Note: the PDK is modified. The flow below ran on IHP SG13G2 with a modified .lib file, in which the cells' delays, pin capacitances and power were randomly rescaled. The results are therefore not those of the original IHP SG13G2. The other PDK files (.lef, .gds, wire RC) are unchanged.

**config.mk**
```make
export PLATFORM = ihp-sg13g2
export DESIGN_NAME = zm_vca_multi
export DESIGN_NICKNAME = d
export VERILOG_FILES = /design/src/rtl/zm_audio_pkg.sv /design/src/rtl/zm_smul.sv /design/src/rtl/zm_vca_multi.sv
export SDC_FILE = /design/constraint.sdc
export NUM_CORES = 2
export LEC_CHECK = 0
export BUFFER_PORTS_ARGS = -buffer_cell sg13g2_buf_4
export CAP_MARGIN = 20
export CORE_ASPECT_RATIO = 2
export CORE_MARGIN = 18
export CORE_UTILIZATION = 50
export DETAILED_ROUTE_END_ITERATION = 10
export LIB_FILES = /design/modified/sg13g2_stdcell_typ_1p20V_25C.lib
export PLACE_DENSITY = 0.76
export SLEW_MARGIN = 20
export SYNTH_ARGS = -nofsm -noshare
export SYNTH_HDL_FRONTEND = slang
export SYNTH_SLANG_ARGS = --single-unit
```
**constraint.sdc**
```tcl
create_clock -name clk -period 19.4 [get_ports clk]
set_input_delay 1.94 -clock clk [delete_from_list [all_inputs] [get_ports clk]]
set_output_delay 1.94 -clock clk [all_outputs]
set_load 0.1 [all_outputs]
```
**src/rtl/zm_audio_pkg.sv**
```systemverilog
// Shared definitions for the audio voice-path blocks.
// Samples are signed two's complement. Gains are signed Q1.(GAIN_W-1), so the
// largest positive gain (0x7FFF at 16 bits) sits just below unity and the most
// negative gain (0x8000) is exactly -1.0.
// Contents: VCA sequencing state encoding, saturation bound helpers.
package zm_audio_pkg;

    typedef enum logic [1:0] {
        ST_IDLE  = 2'd0,
        ST_ISSUE = 2'd1,
        ST_DRAIN = 2'd2,
        ST_DONE  = 2'd3
    } vca_state_t;

    // Largest / smallest value representable in a w-bit signed word.
    function automatic longint sat_max(input int w);
        return (longint'(1) <<< (w - 1)) - longint'(1);
    endfunction

    function automatic longint sat_min(input int w);
        return -(longint'(1) <<< (w - 1));
    endfunction

endpackage

```
**src/rtl/zm_smul.sv**
```systemverilog
// Pipelined signed multiplier, A_W x B_W -> A_W+B_W, LAT register stages.
// The product is registered at the first stage and then delayed, which lets
// the tools fold it into an SB_MAC16 when both operands are 16 bits or less;
// wider operands fall back to inferred logic.
// Ports:
//   clk, rst  clock, async active-high reset (clears the pipeline)
//   a_i       signed operand A
//   b_i       signed operand B
//   p_o       signed full-width product, LAT cycles after the operands
module zm_smul #(
    parameter int A_W = 16,
    parameter int B_W = 16,
    parameter int LAT = 2
) (
    input  logic                       clk,
    input  logic                       rst,
    input  logic signed [A_W-1:0]      a_i,
    input  logic signed [B_W-1:0]      b_i,
    output logic signed [A_W+B_W-1:0]  p_o
);

    localparam int P_W = A_W + B_W;

    logic signed [P_W-1:0] pipe_q [LAT];

    always_ff @(posedge clk or posedge rst) begin
        if (rst) begin
            for (int k = 0; k < LAT; k++) pipe_q[k] <= '0;
        end else begin
            pipe_q[0] <= P_W'(a_i) * P_W'(b_i);
            for (int k = 1; k < LAT; k++) pipe_q[k] <= pipe_q[k-1];
        end
    end

    assign p_o = pipe_q[LAT-1];

endmodule

```
**src/rtl/zm_vca_multi.sv**
```systemverilog
// Multi-channel signed VCA. One frame of CHANNELS samples and target gains is
// accepted while idle; channels are issued one per cycle through a single
// shared multiplier, each gain slewing toward its target by
// (target-g)>>>SLEW_SHIFT per frame. Results are floor-scaled by 2^(GAIN_W-1),
// saturated, collected in a shadow register and published together with a
// one-cycle out_valid pulse.
// Ports:
//   clk, rst     clock, async active-high reset
//   in_valid     frame present on in_sample/in_gain
//   in_ready     idle, a frame will be accepted
//   in_sample    signed samples, channel c at [c*WIDTH +: WIDTH]
//   in_gain      signed target gains, channel c at [c*GAIN_W +: GAIN_W]
//   out_valid    one-cycle pulse, out_sample/sat_flags just updated
//   out_sample   saturated results, same packing as in_sample
//   sat_flags    bit c set when channel c clipped in the last frame
//
// state    | meaning
// ST_IDLE  | waiting for a frame, in_ready high
// ST_ISSUE | one channel per cycle into the multiplier, gain updated
// ST_DRAIN | waiting MUL_LAT cycles for the last product
// ST_DONE  | shadow copied to outputs, out_valid pulsed
module zm_vca_multi
    import zm_audio_pkg::*;
#(
    parameter int CHANNELS   = 4,
    parameter int WIDTH      = 16,
    parameter int GAIN_W     = 16,
    parameter int SLEW_SHIFT = 4,
    parameter int MUL_LAT    = 2
) (
    input  logic                       clk,
    input  logic                       rst,
    input  logic                       in_valid,
    output logic                       in_ready,
    input  logic [CHANNELS*WIDTH-1:0]  in_sample,
    input  logic [CHANNELS*GAIN_W-1:0] in_gain,
    output logic                       out_valid,
    output logic [CHANNELS*WIDTH-1:0]  out_sample,
    output logic [CHANNELS-1:0]        sat_flags
);

    localparam int CW  = (CHANNELS > 1) ? $clog2(CHANNELS) : 1;
    localparam int TW  = $clog2(MUL_LAT + 1);
    localparam int P_W = WIDTH + GAIN_W;
    localparam longint SMAX = sat_max(WIDTH);
    localparam longint SMIN = sat_min(WIDTH);
    localparam logic [WIDTH-1:0] SMAX_W = SMAX[WIDTH-1:0];
    localparam logic [WIDTH-1:0] SMIN_W = SMIN[WIDTH-1:0];

    vca_state_t                  state_q;
    logic                        in_ready_q, out_valid_q;
    logic [CHANNELS*WIDTH-1:0]   out_sample_q, sh_s_q, smp_q;
    logic [CHANNELS-1:0]         sat_flags_q, sh_f_q;
    logic [CHANNELS*GAIN_W-1:0]  tgt_q;
    logic signed [GAIN_W-1:0]    g_q [CHANNELS];
    logic [CW-1:0]               cnt_q;
    logic [TW-1:0]               tmr_q;
    logic [MUL_LAT-1:0]          iv_q;
    logic [CW-1:0]               ich_q [MUL_LAT];

    logic                        issue;
    logic signed [WIDTH-1:0]     cur_smp;
    logic signed [GAIN_W-1:0]    cur_tgt, cur_g, g_d;
    logic signed [GAIN_W:0]      tgt_x, g_x, diff, step, gsum;
    logic signed [P_W-1:0]       prod, r_sh;
    longint                      r_l;
    logic [WIDTH-1:0]            res;
    logic                        clip;

    assign issue   = (state_q == ST_ISSUE);
    assign cur_smp = smp_q[cnt_q*WIDTH +: WIDTH];
    assign cur_tgt = tgt_q[cnt_q*GAIN_W +: GAIN_W];
    assign cur_g   = g_q[cnt_q];

    // One extra bit so target-g cannot overflow; the slewed gain always lies
    // between g and the target, so it fits back into GAIN_W bits.
    assign tgt_x = {cur_tgt[GAIN_W-1], cur_tgt};
    assign g_x   = {cur_g[GAIN_W-1], cur_g};
    assign diff  = tgt_x - g_x;
    assign step  = diff >>> SLEW_SHIFT;
    assign gsum  = g_x + step;
    assign g_d   = gsum[GAIN_W-1:0];

    zm_smul #(.A_W(WIDTH), .B_W(GAIN_W), .LAT(MUL_LAT)) u_smul (
        .clk (clk),
        .rst (rst),
        .a_i (cur_smp),
        .b_i (g_d),
        .p_o (prod)
    );

    assign r_sh = prod >>> (GAIN_W - 1);
    assign r_l  = longint'(r_sh);

    always_comb begin
        res  = r_sh[WIDTH-1:0];
        clip = 1'b0;
        if (r_l > SMAX) begin
            res  = SMAX_W;
            clip = 1'b1;
        end else if (r_l < SMIN) begin
            res  = SMIN_W;
            clip = 1'b1;
        end
    end

    always_ff @(posedge clk or posedge rst) begin
        if (rst) begin
            state_q      <= ST_IDLE;
            in_ready_q   <= 1'b1;
            out_valid_q  <= 1'b0;
            out_sample_q <= '0;
            sat_flags_q  <= '0;
            sh_s_q       <= '0;
            sh_f_q       <= '0;
            smp_q        <= '0;
            tgt_q        <= '0;
            cnt_q        <= '0;
            tmr_q        <= '0;
            iv_q         <= '0;
            for (int c = 0; c < CHANNELS; c++) g_q[c] <= '0;
            for (int k = 0; k < MUL_LAT; k++) ich_q[k] <= '0;
        end else begin
            out_valid_q <= 1'b0;

            // Channel tag travels alongside the multiplier pipeline.
            iv_q[0]  <= issue;
            ich_q[0] <= cnt_q;
            for (int k = 1; k < MUL_LAT; k++) begin
                iv_q[k]  <= iv_q[k-1];
                ich_q[k] <= ich_q[k-1];
            end
            if (iv_q[MUL_LAT-1]) begin
                sh_s_q[ich_q[MUL_LAT-1]*WIDTH +: WIDTH] <= res;
                sh_f_q[ich_q[MUL_LAT-1]]                <= clip;
            end

            case (state_q)
                ST_IDLE: begin
                    if (in_valid) begin
                        smp_q      <= in_sample;
                        tgt_q      <= in_gain;
                        cnt_q      <= '0;
                        in_ready_q <= 1'b0;
                        state_q    <= ST_ISSUE;
                    end
                end
                ST_ISSUE: begin
                    g_q[cnt_q] <= g_d;
                    if (cnt_q == CW'(CHANNELS - 1)) begin
                        tmr_q   <= TW'(MUL_LAT - 1);
                        state_q <= ST_DRAIN;
                    end else begin
                        cnt_q <= cnt_q + 1'b1;
                    end
                end
                ST_DRAIN: begin
                    if (tmr_q == '0) state_q <= ST_DONE;
                    else             tmr_q   <= tmr_q - 1'b1;
                end
                ST_DONE: begin
                    out_sample_q <= sh_s_q;
                    sat_flags_q  <= sh_f_q;
                    out_valid_q  <= 1'b1;
                    in_ready_q   <= 1'b1;
                    state_q      <= ST_IDLE;
                end
                default: state_q <= ST_IDLE;
            endcase
        end
    end

    assign in_ready   = in_ready_q;
    assign out_valid  = out_valid_q;
    assign out_sample = out_sample_q;
    assign sat_flags  = sat_flags_q;

endmodule

```
**ihp-sg13g2_excerpts/config.mk**
```make
# From ihp-sg13g2/config.mk (excerpt)
# A value set with ?= is a default, which the design's own settings replace.
export DONT_USE_CELLS += \
sg13g2_lgcp_1 \
sg13g2_sighold \
sg13g2_slgcp_1 \
sg13g2_dfrbp_2
export IO_PLACER_V ?= Metal2
export IO_PLACER_H ?= Metal3
export MIN_ROUTING_LAYER    ?= Metal2
export MAX_ROUTING_LAYER    ?= Metal5
```
**ihp-sg13g2_excerpts/tech.lef**
```lef
# From ihp-sg13g2/lef/sg13g2_tech.lef (excerpt)
LAYER Metal1
  TYPE ROUTING ;
  DIRECTION HORIZONTAL ;
  PITCH 0.42 ;
  WIDTH 0.16 ;
END Metal1
LAYER Metal2
  TYPE ROUTING ;
  DIRECTION VERTICAL ;
  PITCH 0.48 ;
  WIDTH 0.20 ;
END Metal2
LAYER Metal3
  TYPE ROUTING ;
  DIRECTION HORIZONTAL ;
  PITCH 0.42 ;
  WIDTH 0.20 ;
END Metal3
LAYER Metal4
  TYPE ROUTING ;
  DIRECTION VERTICAL ;
  PITCH 0.48 ;
  WIDTH 0.20 ;
END Metal4
LAYER Metal5
  TYPE ROUTING ;
  DIRECTION HORIZONTAL ;
  PITCH 0.42 ;
  WIDTH 0.20 ;
END Metal5
# From ihp-sg13g2/lef/sg13g2_stdcell.lef (excerpt)
SITE CoreSite
  CLASS CORE ;
  SIZE 0.48 BY 3.78 ;
END CoreSite
```
**ihp-sg13g2_excerpts/setRC.tcl**
```tcl
# From ihp-sg13g2/setRC.tcl (excerpt)
# Resistance in kohm and capacitance in pF, per um of wire. Final timing uses extracted values instead.
set_layer_rc -layer Metal2 -resistance 2.53519E-03 -capacitance 1.69121E-04
set_layer_rc -layer Metal3 -resistance 1.54329E-03 -capacitance 1.82832E-04
set_layer_rc -layer Metal4 -resistance 6.31424E-04 -capacitance 1.66454E-04
set_layer_rc -layer Metal5 -resistance 6.84051E-04 -capacitance 8.57431E-05
set_wire_rc -signal -resistance 2.07259E-03 -capacitance 1.73072E-04
set_wire_rc -clock -resistance 2.48603E-03 -capacitance 1.44812E-04
```
**ihp-sg13g2_excerpts/modified/cells.lib**
```liberty
/* Modified .lib (not the original IHP SG13G2 values) */
/* An excerpt, not the whole library; the values are the modified ones that the flow read. Cells:
   for some kinds of gate, the type with the most total area after synthesis. Some cells of the
   worst setup path after synthesis are included. Delay tables are given for some arcs of that path,
   cut to the rows and columns near its slews and loads. Of an arc's conditions, only those that set
   its delay on the path are kept. Further tables are examples, with their first few index points
   only. Everything else is left out. */
/* /design/modified/sg13g2_stdcell_typ_1p20V_25C.lib (modified) */
library (sg13g2_stdcell_typ_1p20V_25C) {
  delay_model : table_lookup;
  capacitive_load_unit (1,pf);
  leakage_power_unit : "1pW";
  time_unit : "1ns";
  voltage_unit : "1V";
  nom_voltage : 1.2;
  power_lut_template (POWER_7x7ds1) {
    variable_1 : input_transition_time;
    variable_2 : total_output_net_capacitance;
  }
  lu_table_template (TIMING_DELAY_7x7ds1) {
    variable_1 : input_net_transition;
    variable_2 : total_output_net_capacitance;
  }
  power_lut_template (passive_POWER_7x1ds1) {
    variable_1 : input_transition_time;
  }
  cell (sg13g2_a21oi_1) {
    area : 9.072;
    cell_leakage_power : 49.2251;
    pin (Y) {
      direction : "output";
      function : "!((A1*A2)+B1)";
    }
    pin (A1) {
      direction : "input";
      capacitance : 0.00406879;
    }
    pin (A2) {
      direction : "input";
      capacitance : 0.00411681;
    }
    pin (B1) {
      direction : "input";
      capacitance : 0.00388569;
    }
  }
  cell (sg13g2_a22oi_1) {
    area : 10.8486;
    pin (Y) {
      direction : "output";
      function : "!((A1*A2)+(B1*B2))";
      timing () {
        related_pin : "B2";
        timing_sense : negative_unate;
        timing_type : combinational;
        when : "(A1 * !A2)";
        cell_rise (TIMING_DELAY_7x7ds1) {
          index_1 ("0.0186, 0.0966, 0.174");
          index_2 ("0.001, 0.0234, 0.039");
          values ( \
            "0.0752703, 0.27919, 0.417861", \
            "0.118146, 0.333646, 0.472854", \
            "0.145376, 0.385568, 0.526173" \
          );
        }
      }
    }
    pin (A1) {
      direction : "input";
      capacitance : 0.00418987;
    }
    pin (A2) {
      direction : "input";
      capacitance : 0.00417918;
    }
    pin (B1) {
      direction : "input";
      capacitance : 0.00410112;
    }
    pin (B2) {
      direction : "input";
      capacitance : 0.00407078;
    }
  }
  cell (sg13g2_and2_1) {
    area : 9.072;
    cell_leakage_power : 75.6855;
    pin (X) {
      direction : "output";
      function : "(A*B)";
      timing () {
        related_pin : "A";
        timing_sense : positive_unate;
        timing_type : combinational;
        cell_rise (TIMING_DELAY_7x7ds1) {
          index_1 ("0.0186, 0.0966, 0.174");
          index_2 ("0.001, 0.0234, 0.039");
          values ( \
            "0.0815459, 0.166151, 0.219906", \
            "0.121139, 0.206941, 0.260603", \
            "0.147122, 0.23394, 0.287879" \
          );
        }
      }
    }
    pin (A) {
      direction : "input";
      capacitance : 0.00266969;
    }
    pin (B) {
      direction : "input";
      capacitance : 0.00266293;
    }
  }
  cell (sg13g2_buf_1) {
    area : 7.2576;
    cell_leakage_power : 77.2219;
    pin (X) {
      direction : "output";
      function : "A";
    }
    pin (A) {
      direction : "input";
      capacitance : 0.0026708;
    }
  }
  cell (sg13g2_buf_16) {
    area : 45.36;
    pin (X) {
      direction : "output";
      function : "A";
      timing () {
        related_pin : "A";
        timing_sense : positive_unate;
        timing_type : combinational;
        cell_rise (TIMING_DELAY_7x7ds1) {
          index_1 ("0.0966, 0.174");
          index_2 ("0.001, 0.3744, 0.624");
          values ( \
            "0.16569, 0.298734, 0.376557", \
            "0.208906, 0.345518, 0.422996" \
          );
        }
      }
    }
    pin (A) {
      direction : "input";
      capacitance : 0.0201189;
    }
  }
  cell (sg13g2_dfrbpq_1) {
    area : 48.9888;
    cell_leakage_power : 219.522;
    pin (Q) {
      direction : "output";
      function : "IQ";
      timing () {
        related_pin : "CLK";
        timing_sense : non_unate;
        timing_type : rising_edge;
        cell_rise (TIMING_DELAY_7x7ds1) {
          index_1 ("0.0186, 0.0966");
          index_2 ("0.001, 0.0234");
          values ( \
            "0.2204, 0.312394", \
            "0.273375, 0.36618" \
          );
        }
      }
    }
    pin (CLK) {
      direction : "input";
      capacitance : 0.00282507;
      internal_power () {
        rise_power (passive_POWER_7x1ds1) {
          index_1 ("0.0186, 0.0966");
          values ( \
            "0.0122619, 0.0118332" \
          );
        }
      }
    }
    pin (D) {
      direction : "input";
      capacitance : 0.00144801;
    }
    pin (RESET_B) {
      direction : "input";
      capacitance : 0.00518839;
    }
    ff (IQ,IQN) {
      clear : "RESET_B'";
      clocked_on : "CLK";
      next_state : "D";
    }
  }
  cell (sg13g2_inv_1) {
    area : 5.4432;
    cell_leakage_power : 37.8019;
    pin (Y) {
      direction : "output";
      function : "!(A)";
      timing () {
        related_pin : "A";
        timing_sense : negative_unate;
        timing_type : combinational;
        cell_rise (TIMING_DELAY_7x7ds1) {
          index_1 ("0.0186, 0.0966, 0.174");
          index_2 ("0.001, 0.0234, 0.039");
          values ( \
            "0.0224155, 0.0925376, 0.139669", \
            "0.0434184, 0.138843, 0.187853", \
            "0.0539106, 0.175523, 0.230248" \
          );
        }
      }
    }
    pin (A) {
      direction : "input";
      capacitance : 0.0041578;
    }
  }
  cell (sg13g2_mux2_1) {
    area : 18.144;
    cell_leakage_power : 194.608;
    pin (X) {
      direction : "output";
      function : "(!S*A0)+(S*A1)";
      internal_power () {
        related_pin : "S";
        rise_power (POWER_7x7ds1) {
          index_1 ("0.0186, 0.0966, 0.174");
          index_2 ("0.001, 0.0234, 0.039");
          values ( \
            "0.0131613, 0.0137132, 0.0137531", \
            "0.0130289, 0.0135528, 0.0136374", \
            "0.0129836, 0.0134049, 0.0134942" \
          );
        }
      }
    }
    pin (A0) {
      direction : "input";
      capacitance : 0.00380935;
    }
    pin (A1) {
      direction : "input";
      capacitance : 0.00395192;
    }
    pin (S) {
      direction : "input";
      capacitance : 0.00691892;
    }
  }
  cell (sg13g2_mux4_1) {
    area : 38.1024;
    pin (X) {
      direction : "output";
      function : "(A0*(!S0*!S1))+(A1*(S0*!S1))+(A2*(!S0*S1))+(A3*(S0*S1))";
      timing () {
        related_pin : "S0";
        timing_sense : negative_unate;
        timing_type : combinational;
        when : "(A2 * !A3 * S1)";
        cell_fall (TIMING_DELAY_7x7ds1) {
          index_1 ("0.0186, 0.0966");
          index_2 ("0.001, 0.0234");
          values ( \
            "0.3546, 0.501918", \
            "0.426659, 0.57372" \
          );
        }
      }
    }
    pin (A0) {
      direction : "input";
      capacitance : 0.00381189;
    }
    pin (A1) {
      direction : "input";
      capacitance : 0.00378084;
    }
    pin (A2) {
      direction : "input";
      capacitance : 0.00381004;
    }
    pin (A3) {
      direction : "input";
      capacitance : 0.00389465;
    }
    pin (S0) {
      direction : "input";
      capacitance : 0.0113008;
    }
    pin (S1) {
      direction : "input";
      capacitance : 0.00687473;
    }
  }
  cell (sg13g2_nand2_1) {
    area : 7.2576;
    cell_leakage_power : 45.4975;
    pin (Y) {
      direction : "output";
      function : "!(A*B)";
      timing () {
        related_pin : "B";
        timing_sense : negative_unate;
        timing_type : combinational;
        cell_fall (TIMING_DELAY_7x7ds1) {
          index_1 ("0.174, 0.3294");
          index_2 ("0.001, 0.0234, 0.039");
          values ( \
            "0.107998, 0.286684, 0.385443", \
            "0.134806, 0.361476, 0.472593" \
          );
        }
      }
    }
    pin (A) {
      direction : "input";
      capacitance : 0.0032611;
    }
    pin (B) {
      direction : "input";
      capacitance : 0.00336528;
    }
  }
  cell (sg13g2_nor2_1) {
    area : 7.2576;
    cell_leakage_power : 40.6325;
    pin (Y) {
      direction : "output";
      function : "!(A+B)";
    }
    pin (A) {
      direction : "input";
      capacitance : 0.00386166;
    }
    pin (B) {
      direction : "input";
      capacitance : 0.00370721;
    }
  }
  cell (sg13g2_nor2b_2) {
    area : 12.7008;
    pin (Y) {
      direction : "output";
      function : "!(A+!B_N)";
      timing () {
        related_pin : "B_N";
        timing_sense : positive_unate;
        timing_type : combinational;
        cell_fall (TIMING_DELAY_7x7ds1) {
          index_1 ("0.0186, 0.0966, 0.174");
          index_2 ("0.001, 0.0468");
          values ( \
            "0.135196, 0.25047", \
            "0.206201, 0.323501", \
            "0.25376, 0.373754" \
          );
        }
      }
    }
    pin (A) {
      direction : "input";
      capacitance : 0.007203;
    }
    pin (B_N) {
      direction : "input";
      capacitance : 0.0034042;
    }
  }
  cell (sg13g2_o21ai_1) {
    area : 9.072;
    cell_leakage_power : 55.7216;
    pin (Y) {
      direction : "output";
      function : "!((A1+A2)*B1)";
      timing () {
        related_pin : "A1";
        timing_sense : negative_unate;
        timing_type : combinational;
        cell_rise (TIMING_DELAY_7x7ds1) {
          index_1 ("0.0186, 0.0966, 0.174");
          index_2 ("0.001, 0.0234");
          values ( \
            "0.098257, 0.328732", \
            "0.140162, 0.376367", \
            "0.167409, 0.417135" \
          );
        }
      }
    }
    pin (A1) {
      direction : "input";
      capacitance : 0.00451788;
    }
    pin (A2) {
      direction : "input";
      capacitance : 0.0044764;
    }
    pin (B1) {
      direction : "input";
      capacitance : 0.0043009;
    }
  }
  cell (sg13g2_or2_1) {
    area : 9.072;
    cell_leakage_power : 64.3412;
    pin (X) {
      direction : "output";
      function : "(A+B)";
      timing () {
        related_pin : "A";
        timing_sense : positive_unate;
        timing_type : combinational;
        cell_rise (TIMING_DELAY_7x7ds1) {
          index_1 ("0.0186, 0.0966");
          index_2 ("0.001, 0.0234, 0.039");
          values ( \
            "0.0648217, 0.140692, 0.19064", \
            "0.10756, 0.184032, 0.234041" \
          );
        }
      }
    }
    pin (A) {
      direction : "input";
      capacitance : 0.0029625;
    }
    pin (B) {
      direction : "input";
      capacitance : 0.00275654;
    }
  }
  cell (sg13g2_xnor2_1) {
    area : 14.5152;
    cell_leakage_power : 107.122;
    pin (Y) {
      direction : "output";
      function : "!(A^B)";
      timing () {
        related_pin : "A";
        timing_sense : non_unate;
        timing_type : combinational;
        cell_rise (TIMING_DELAY_7x7ds1) {
          index_1 ("0.0186, 0.0966, 0.174");
          index_2 ("0.001, 0.0234");
          values ( \
            "0.055484, 0.190143", \
            "0.0835766, 0.222955", \
            "0.101028, 0.251294" \
          );
        }
      }
      internal_power () {
        related_pin : "B";
        rise_power (POWER_7x7ds1) {
          index_1 ("0.0186, 0.0966");
          index_2 ("0.001, 0.0234");
          values ( \
            "0.0112161, 0.0111695", \
            "0.0107406, 0.0109629" \
          );
        }
      }
    }
    pin (A) {
      direction : "input";
      capacitance : 0.00781429;
    }
    pin (B) {
      direction : "input";
      capacitance : 0.00707275;
    }
  }
}
```
Results with the modified .lib:
Word-level counts from Yosys, hierarchy flattened
Cells that the tools add are included.
Cells by class
  add/sub/neg operators: 5
  $mul: 1
  magnitude comparators: 6
  equality and inequality tests: 9
  shift operators: 4
  multiplexer cells: 27
  bitwise logic cells: 1
  reduce and logical (&&, ||, !) cells: 12
Operators with widths (count)
  $bwmux 64: 2
  $shiftx 64x7->16: 2
  $mux 16: 5
  $shift 16x34->64 const A: 1
  $shiftx 16x34->64: 1
  $neg 6->34: 1
  $bmux 16 s2: 1
  $demux 16 s2: 1
  $mul 16x16->32: 1
  $gt 17x16->1 const B: 1
  $lt 17x16->1 const B: 1
  $sub 16x16->17: 1
  $add 16x13->16: 1
  $mux 2: 7
  $reduce_and 3->1: 3
  $ne 2x2->1 const B: 4
  $pmux 2 s2: 2
  $pmux 2 s4: 1
  $eq 2x2->1 const B: 3
  $reduce_bool 2->1: 3
  $mux 1: 5
  $bwmux 4: 1
  $logic_not 2->1: 2
  $reduce_and 2->1: 2
  12 further kinds: 13
Word-level totals
  bits in registers: 406
  output and inout bits: 70
  logic and storage cells: 85

Logic depth before layout (Yosys ltp)
  depth after elaboration: 7
  mapped depth: 53
  depth with buffers taken out: 37

By module
Synthesis repeated with hierarchy kept, for this count alone.
Unflattened totals
  cells, all modules: 3594
  area, all modules: 56490.6 um^2
Modules (own cells, without submodules)
  zm_vca_multi: times used 1, cells each 1163, area each 28616.4 um^2, seq. area each 16754.2 um^2
  zm_smul: times used 1, cells each 2431, area each 27874.2 um^2, seq. area each 3135.3 um^2

Worst setup path before layout
OpenSTA, ideal clock, no wires.
  kind: reg-to-reg
  start point: reg cnt_q[0]
  end point: reg u_smul.pipe_q[63] in the netlist's numbering
  arrival: 11.166 ns
  setup slack: 8.017 ns
  stages on the path, launching flop included: 53
  buffers on the path: 15
  clock period less this slack: 11.383 ns
  cells stage by stage: dfrbpq_1 > buf_16 > mux4_1 > nor2b_2 > buf_8 > nor3_2 > buf_8 > a221oi_1 > buf_2 > a21o_1 > buf_4 > o21ai_1 > buf_4 > a221oi_1 > buf_4 > or4_1 > buf_4 > a221oi_1 > [... 17 more ...] > nor4_2 > xnor2_1 > nor3_1 > o21ai_1 > a21oi_1 > nand2b_1 > o21ai_1 > a21oi_2 > o21ai_1 > a22oi_1 > o21ai_1 > a21o_1 > a22oi_1 > buf_4 > a21oi_2 > o21ai_1 > nand2_1 > a221oi_1
On the way
  longest elaborated chain between the ends: 7
  elaborated cells between the ends (all ways): 9
  those cells by class: 2 x add/sub; 1 x mul; 2 x shift; 3 x mux; 1 x bitwise
RTL lines
  from (decl): RTL line zm_vca_multi.sv:56  | logic [CW-1:0] cnt_q;
  from (signal assigned): RTL line zm_vca_multi.sv:154  | cnt_q <= cnt_q + 1'b1;
  branches (longest 6 deep; another with $sub 16x16->17)
  $mul 16x16->32 (*): RTL line zm_smul.sv:30  | pipe_q[0] <= P_W'(a_i) * P_W'(b_i);
  to (decl): RTL line zm_smul.sv:24  | logic signed [P_W-1:0] pipe_q [LAT];
Mark *: on every way between the ends. The select of a mux whose other input is x is not followed.
A chain may end at the register's enable or synchronous reset.

Worst setup path after layout
Ends and elaborated chain as after synthesis.

The excerpt's cells in the synthesized netlist
Instances and area
  dfrbpq_1: count 376, total area 18419.8 um^2
  xnor2_1: count 383, total area 5559.3 um^2
  mux2_1: count 254, total area 4608.6 um^2
  nand2_1: count 556, total area 4035.2 um^2
  o21ai_1: count 427, total area 3873.7 um^2
  a21oi_1: count 266, total area 2413.2 um^2
  nor2_1: count 307, total area 2228.1 um^2
  buf_1: count 265, total area 1923.3 um^2
  mux4_1: count 35, total area 1333.6 um^2
  and2_1: count 76, total area 689.5 um^2
  a22oi_1: count 59, total area 640.1 um^2
  or2_1: count 48, total area 435.5 um^2
  inv_1: count 75, total area 408.2 um^2
  buf_16: count 3, total area 136.1 um^2
  nor2b_2: count 3, total area 38.1 um^2
  other types (30): count 1140, total area 13889.2 um^2
  total: count 4273, total area 60631.4 um^2

Slew, load and delay along the worst setup path after synthesis
OpenSTA, ideal clock, no wires.
Launch
  kind: reg-to-reg
  launch clock arrival: 0.0000 ns
Arcs
  dfrbpq_1: arc CLK to Q, edge in and out rise to rise, input transition 0.0000 ns, load capacitance 0.0219 pF, arc delay 0.2934 ns, arrival at the output 0.2934 ns
  buf_16: arc A to X, edge in and out rise to rise, input transition 0.1373 ns, load capacitance 0.1417 pF, arc delay 0.2392 ns, arrival at the output 0.5326 ns
  mux4_1: arc S0 to X, edge in and out rise to fall, input transition 0.0936 ns, load capacitance 0.0182 pF, arc delay 0.5365 ns, arrival at the output 1.0691 ns
  nor2b_2: arc B_N to Y, edge in and out fall to fall, input transition 0.1543 ns, load capacitance 0.0099 pF, arc delay 0.2650 ns, arrival at the output 1.3340 ns
  buf_8: arc A to X, edge in and out fall to fall, input transition 0.0712 ns, load capacitance 0.0290 pF, arc delay 0.1736 ns, arrival at the output 1.5076 ns
  nor3_2: arc A to Y, edge in and out fall to rise, input transition 0.0497 ns, load capacitance 0.0103 pF, arc delay 0.2344 ns, arrival at the output 1.7420 ns
  buf_8: arc A to X, edge in and out rise to rise, input transition 0.2228 ns, load capacitance 0.0360 pF, arc delay 0.2548 ns, arrival at the output 1.9968 ns
  a221oi_1: arc B1 to Y, edge in and out rise to fall, input transition 0.0712 ns, load capacitance 0.0030 pF, arc delay 0.1174 ns, arrival at the output 2.1143 ns
  buf_2: arc A to X, edge in and out fall to fall, input transition 0.1455 ns, load capacitance 0.0184 pF, arc delay 0.2421 ns, arrival at the output 2.3563 ns
  a21o_1: arc A2 to X, edge in and out fall to fall, input transition 0.0793 ns, load capacitance 0.0042 pF, arc delay 0.2066 ns, arrival at the output 2.5629 ns
  buf_4: arc A to X, edge in and out fall to fall, input transition 0.0501 ns, load capacitance 0.0269 pF, arc delay 0.1693 ns, arrival at the output 2.7322 ns
  o21ai_1: arc A1 to Y, edge in and out fall to rise, input transition 0.0640 ns, load capacitance 0.0046 pF, arc delay 0.1598 ns, arrival at the output 2.8919 ns
  [... 29 more ...]
  o21ai_1: arc A2 to Y, edge in and out rise to fall, input transition 0.0700 ns, load capacitance 0.0079 pF, arc delay 0.1267 ns, arrival at the output 9.1619 ns
  a21oi_2: arc A1 to Y, edge in and out fall to rise, input transition 0.1358 ns, load capacitance 0.0144 pF, arc delay 0.1816 ns, arrival at the output 9.3436 ns
  o21ai_1: arc A1 to Y, edge in and out rise to fall, input transition 0.1421 ns, load capacitance 0.0081 pF, arc delay 0.1737 ns, arrival at the output 9.5173 ns
  a22oi_1: arc B1 to Y, edge in and out fall to rise, input transition 0.1159 ns, load capacitance 0.0047 pF, arc delay 0.1790 ns, arrival at the output 9.6963 ns
  o21ai_1: arc A2 to Y, edge in and out rise to fall, input transition 0.1428 ns, load capacitance 0.0063 pF, arc delay 0.1437 ns, arrival at the output 9.8400 ns
  a21o_1: arc A2 to X, edge in and out fall to fall, input transition 0.1223 ns, load capacitance 0.0040 pF, arc delay 0.2276 ns, arrival at the output 10.0676 ns
  a22oi_1: arc B2 to Y, edge in and out fall to rise, input transition 0.0508 ns, load capacitance 0.0046 pF, arc delay 0.1261 ns, arrival at the output 10.1936 ns
  buf_4: arc A to X, edge in and out rise to rise, input transition 0.1570 ns, load capacitance 0.0280 pF, arc delay 0.2807 ns, arrival at the output 10.4744 ns
  a21oi_2: arc A2 to Y, edge in and out rise to fall, input transition 0.0891 ns, load capacitance 0.0082 pF, arc delay 0.1274 ns, arrival at the output 10.6017 ns
  o21ai_1: arc A1 to Y, edge in and out fall to rise, input transition 0.1318 ns, load capacitance 0.0077 pF, arc delay 0.2248 ns, arrival at the output 10.8265 ns
  nand2_1: arc B to Y, edge in and out rise to fall, input transition 0.1841 ns, load capacitance 0.0040 pF, arc delay 0.1344 ns, arrival at the output 10.9609 ns
  a221oi_1: arc A1 to Y, edge in and out fall to rise, input transition 0.0805 ns, load capacitance 0.0014 pF, arc delay 0.2052 ns, arrival at the output 11.1661 ns
At the end point
  arrival: 11.1661 ns
  data required time: 19.1828 ns
  setup slack: 8.0167 ns

Results with the modified .lib:
==> run summary <==
TritonCTS built the clock tree. The number of pins exceeding their max-slew limit in the final report was 0; the post-route antenna net violation count was 0. The number of remaining DRC errors was 0; the area share of the leading cell type in the synthesized netlist was 30.4%.

The synthesized netlist devotes 16.5% of its cell area to compound gates. Counting I/O delays and the setup requirement, the final critical path takes 16420 ps. The number of setup buffers added after CTS is 0.

The portion of the post-synthesis area used by sequential elements is 30.4%. Counting flops and latches in the post-synthesis netlist gives 376. The most common cell type on the critical path is o21ai_1.

For the post-cts gate resize count, the log shows 0. The mux share of post-synthesis cell area is 9.83%. The first global-routing pass estimated 204000 um of wire. The boundary pin count is 201. The flow ran to the end, and the final reports show no timing, DRC or antenna violations. Highest-delay cell along the critical path: a221oi_1. By area the synthesized netlist is led by dfrbpq_1 30%, xnor2_1 9.2%, mux2_1 7.6%, nand2_1 6.7%, o21ai_1 6.4%.

The worst setup path is launched from a register. The worst pin sits at a relative slew slack of 26.0%. The number of buffers and inverters on the critical path is 6.

The cell sitting at the root of the clock tree is a buf_16. The area of the core region is 121000 sq um. The fill cell instance count of the final layout is 6769. The run gives 4273 as the gate count of the mapped netlist. The die covers 149000 sq um. Of the available clock period, the critical path in the final layout requires 84.7%. The routed design has 137000 um of wire. Worst-case clock buffer depth: 3. The number of iterations in the first detailed-routing pass is 5, and the H-tree depth is 3. The logs give 115000 um for the sum of net half-perimeters after detailed placement and 60.9 MHz for the fmax. The most repeated cell in the gate-level netlist after synthesis is nand2_1. The number of standard-cell rows in the floorplan was 130; the detailed-route via count was 31500.

The worst path arrival time was 16800 ps; the number of DRC markers after the initial detailed-route iteration was 2943. After detailed routing, the number of vias per cell comes to 7.13. At the later pin of the worst-skew pair, clock insertion delay measures 600 ps. The non-filler instance count after layout is 4413. The biggest area consumer among synthesized cells was dfrbpq_1. Data on the critical path is required at its endpoint by 19770 ps. After detailed routing, the average wire length per cell comes to 31.1 um. The post-route setup TNS is 0 ps, and the xor/xnor cell area share of the yosys netlist is 12.2%. The run gives 21.2 ps as the clock skew.

The floorplan step set the die width to 282 um. On the worst path, the slowest cell contributes a delay of 950 ps. The area growth from synthesis to layout is 5.34%.

In this run the vertical extent of the chip is 528 um. Fraction of layout cells with a size suffix above 1: 7.41%. Setup repair after global routing left no endpoint under its margin. The top fanout value on the critical path was 8; the global-route congestion overflow total was 0. The starting density of the core is 50.2%. For the count of inserted antenna diode cells, the log shows 0.

Buffers inserted during clock tree synthesis total 56. Post-placement cell area: 61300 sq um. Ranked by instance count, the synthesized netlist is headed by 556 x nand2_1, 427 x o21ai_1, 383 x xnor2_1. The number of buffers inserted for hold repair after clock tree synthesis was 0. The main combinational cell family by area after synthesis is simple AND/OR/NAND/NOR gates. In the global route stage, overall resource usage came out at 11.7%.

The count of yosys warnings during synthesis is 1. The tool flagged a number of max-cap violations equal to 0. Synthesized-area fraction occupied by and/or/nand/nor cells: 22.8%.

The clock net in this run drives a total of 376 sinks. The count of input and output buffers is 200. The logs give 60600 sq um for the summed instance area of the synthesized netlist and 0 for the number of well taps. For the number of hold violations in the final report, the log shows 0. The most frequently used flop master after synthesis was dfrbpq_1. The number of global-route vias before repair is 28200. After detailed placement, the design holds a cell count of 4356. Entering global routing, the biggest net connects 9 pins. The transition time of the tightest slew-check pin was 1860 ps. The number of antenna violations at the first check in global routing was 0; the placer's final routability congestion estimate was 0.672.

The tools report the max-fanout violation count as 0. Category of the critical setup timing path: register to register. In this design, the largest share of critical-path delay is due to compound AO/OA/AOI/OAI gates.

The tools report the count of nets after finishing as 4545. The path category of the worst min-delay check is register to register. The number of different library cells used by synthesis comes to 45.

The clock transition at the register clock pins on the worst setup and hold paths after CTS is 50 ps. The sort of element at the end of the critical path was a register. Averaged over all synthesized cells, the footprint is 14.2 sq um. Synthesis produced a netlist with a net count of 4404. For the post-layout instance area, the log shows 63900 sq um. The total setup violations reported at the end of the flow was 0.
-- worst reg2reg max path, delay by kind of cell, from the launching register on --
kind / cells / stage delay (ps)
compound gates: 26 / 8730
xor+xnor: 1 / 360
buf+inv: 6 / 3140
flops: 1 / 560
mux: 1 / 830
simple gates: 8 / 2580
-- area by class of cell --
cell class,instances,area [sq um],area share (%)
sequential,376,18400,28.8
timing repair buffer,528,5290,8.28
inverter,76,415,0.651
clock buffer,57,2590,4.05
multi-input combinational,3376,37200,58.2
-- cells in the final DEF, fill, tap and decap left out, types with 75 or more instances in the layout --
master	instances
a21o_1	120
xor2_1	125
nand2b_1	101
a21oi_1	266
a221oi_1	88
nor3_1	93
xnor2_1	383
nor2_1	307
o21ai_1	427
inv_1	75
buf_4	200
nand3_1	121
buf_1	327
and2_1	76
mux2_1	254
nand2_1	556
dfrbpq_1	376
-- sequential cells by signal, indices dropped and copies added, names as in the netlist, 4 cells and up --
signal	count
g_q	64
out_sample	64
sh_s_q	64
smp_q	64
tgt_q	64
u_smul.p_o	17
u_smul.pipe_q	17
ich_q	4
sat_flags	4
sh_f_q	4
-- layer usage --
layer / GRT usage (%) / routed length (um) / part of all wire (%) / up-vias
Metal1: - / - / - / 15200
Metal2: 33.0 / 71100 / 52 / 14200
Metal3: 12.7 / 43100 / 31 / 1938
Metal4: 3.63 / 22900 / 17 / 37
Metal5: 0 / 135 / 0.098 / -
-- final timing paths --
kind                                         from                end  slack [ps]  depth (start not counted)
worst max-delay path                     cnt_q[0]  u_smul.pipe_q[63]        2980                         42
worst min-delay path            u_smul.pipe_q[48]     u_smul.p_o[16]         280                          0
worst max register to register           cnt_q[0]  u_smul.pipe_q[63]        2980                         42
worst min register to register  u_smul.pipe_q[48]     u_smul.p_o[16]         280                          0
max in group asynchronous                     rst          smp_q[44]       13400                         10
min in group asynchronous                     rst     out_sample[32]        1900                          2
-- cell families (layout without fill, tap and decap cells) --
family	Yosys count	after routing
compound gates	980	980
simple gates	1598	1598
flops	376	376
xor+xnor	508	508
buf+inv	521	661
mux	290	290
-- stage by stage --
step / utilization, % / setup WS (ps) / hold slack, ps
floorplan: - / 8020 / 262
finish: 52.9 / 2980 / 280
detailed placement: 50.7 / 3280 / 263
CTS: 52.9 / 3230 / 278
global route: 52.9 / 1800 / 284
global placement: 50.7 / 3350 / 263
Power is left out: the tool's default activity adds up to more than one toggle a clock period on the data nets, which glitch-free logic cannot reach.
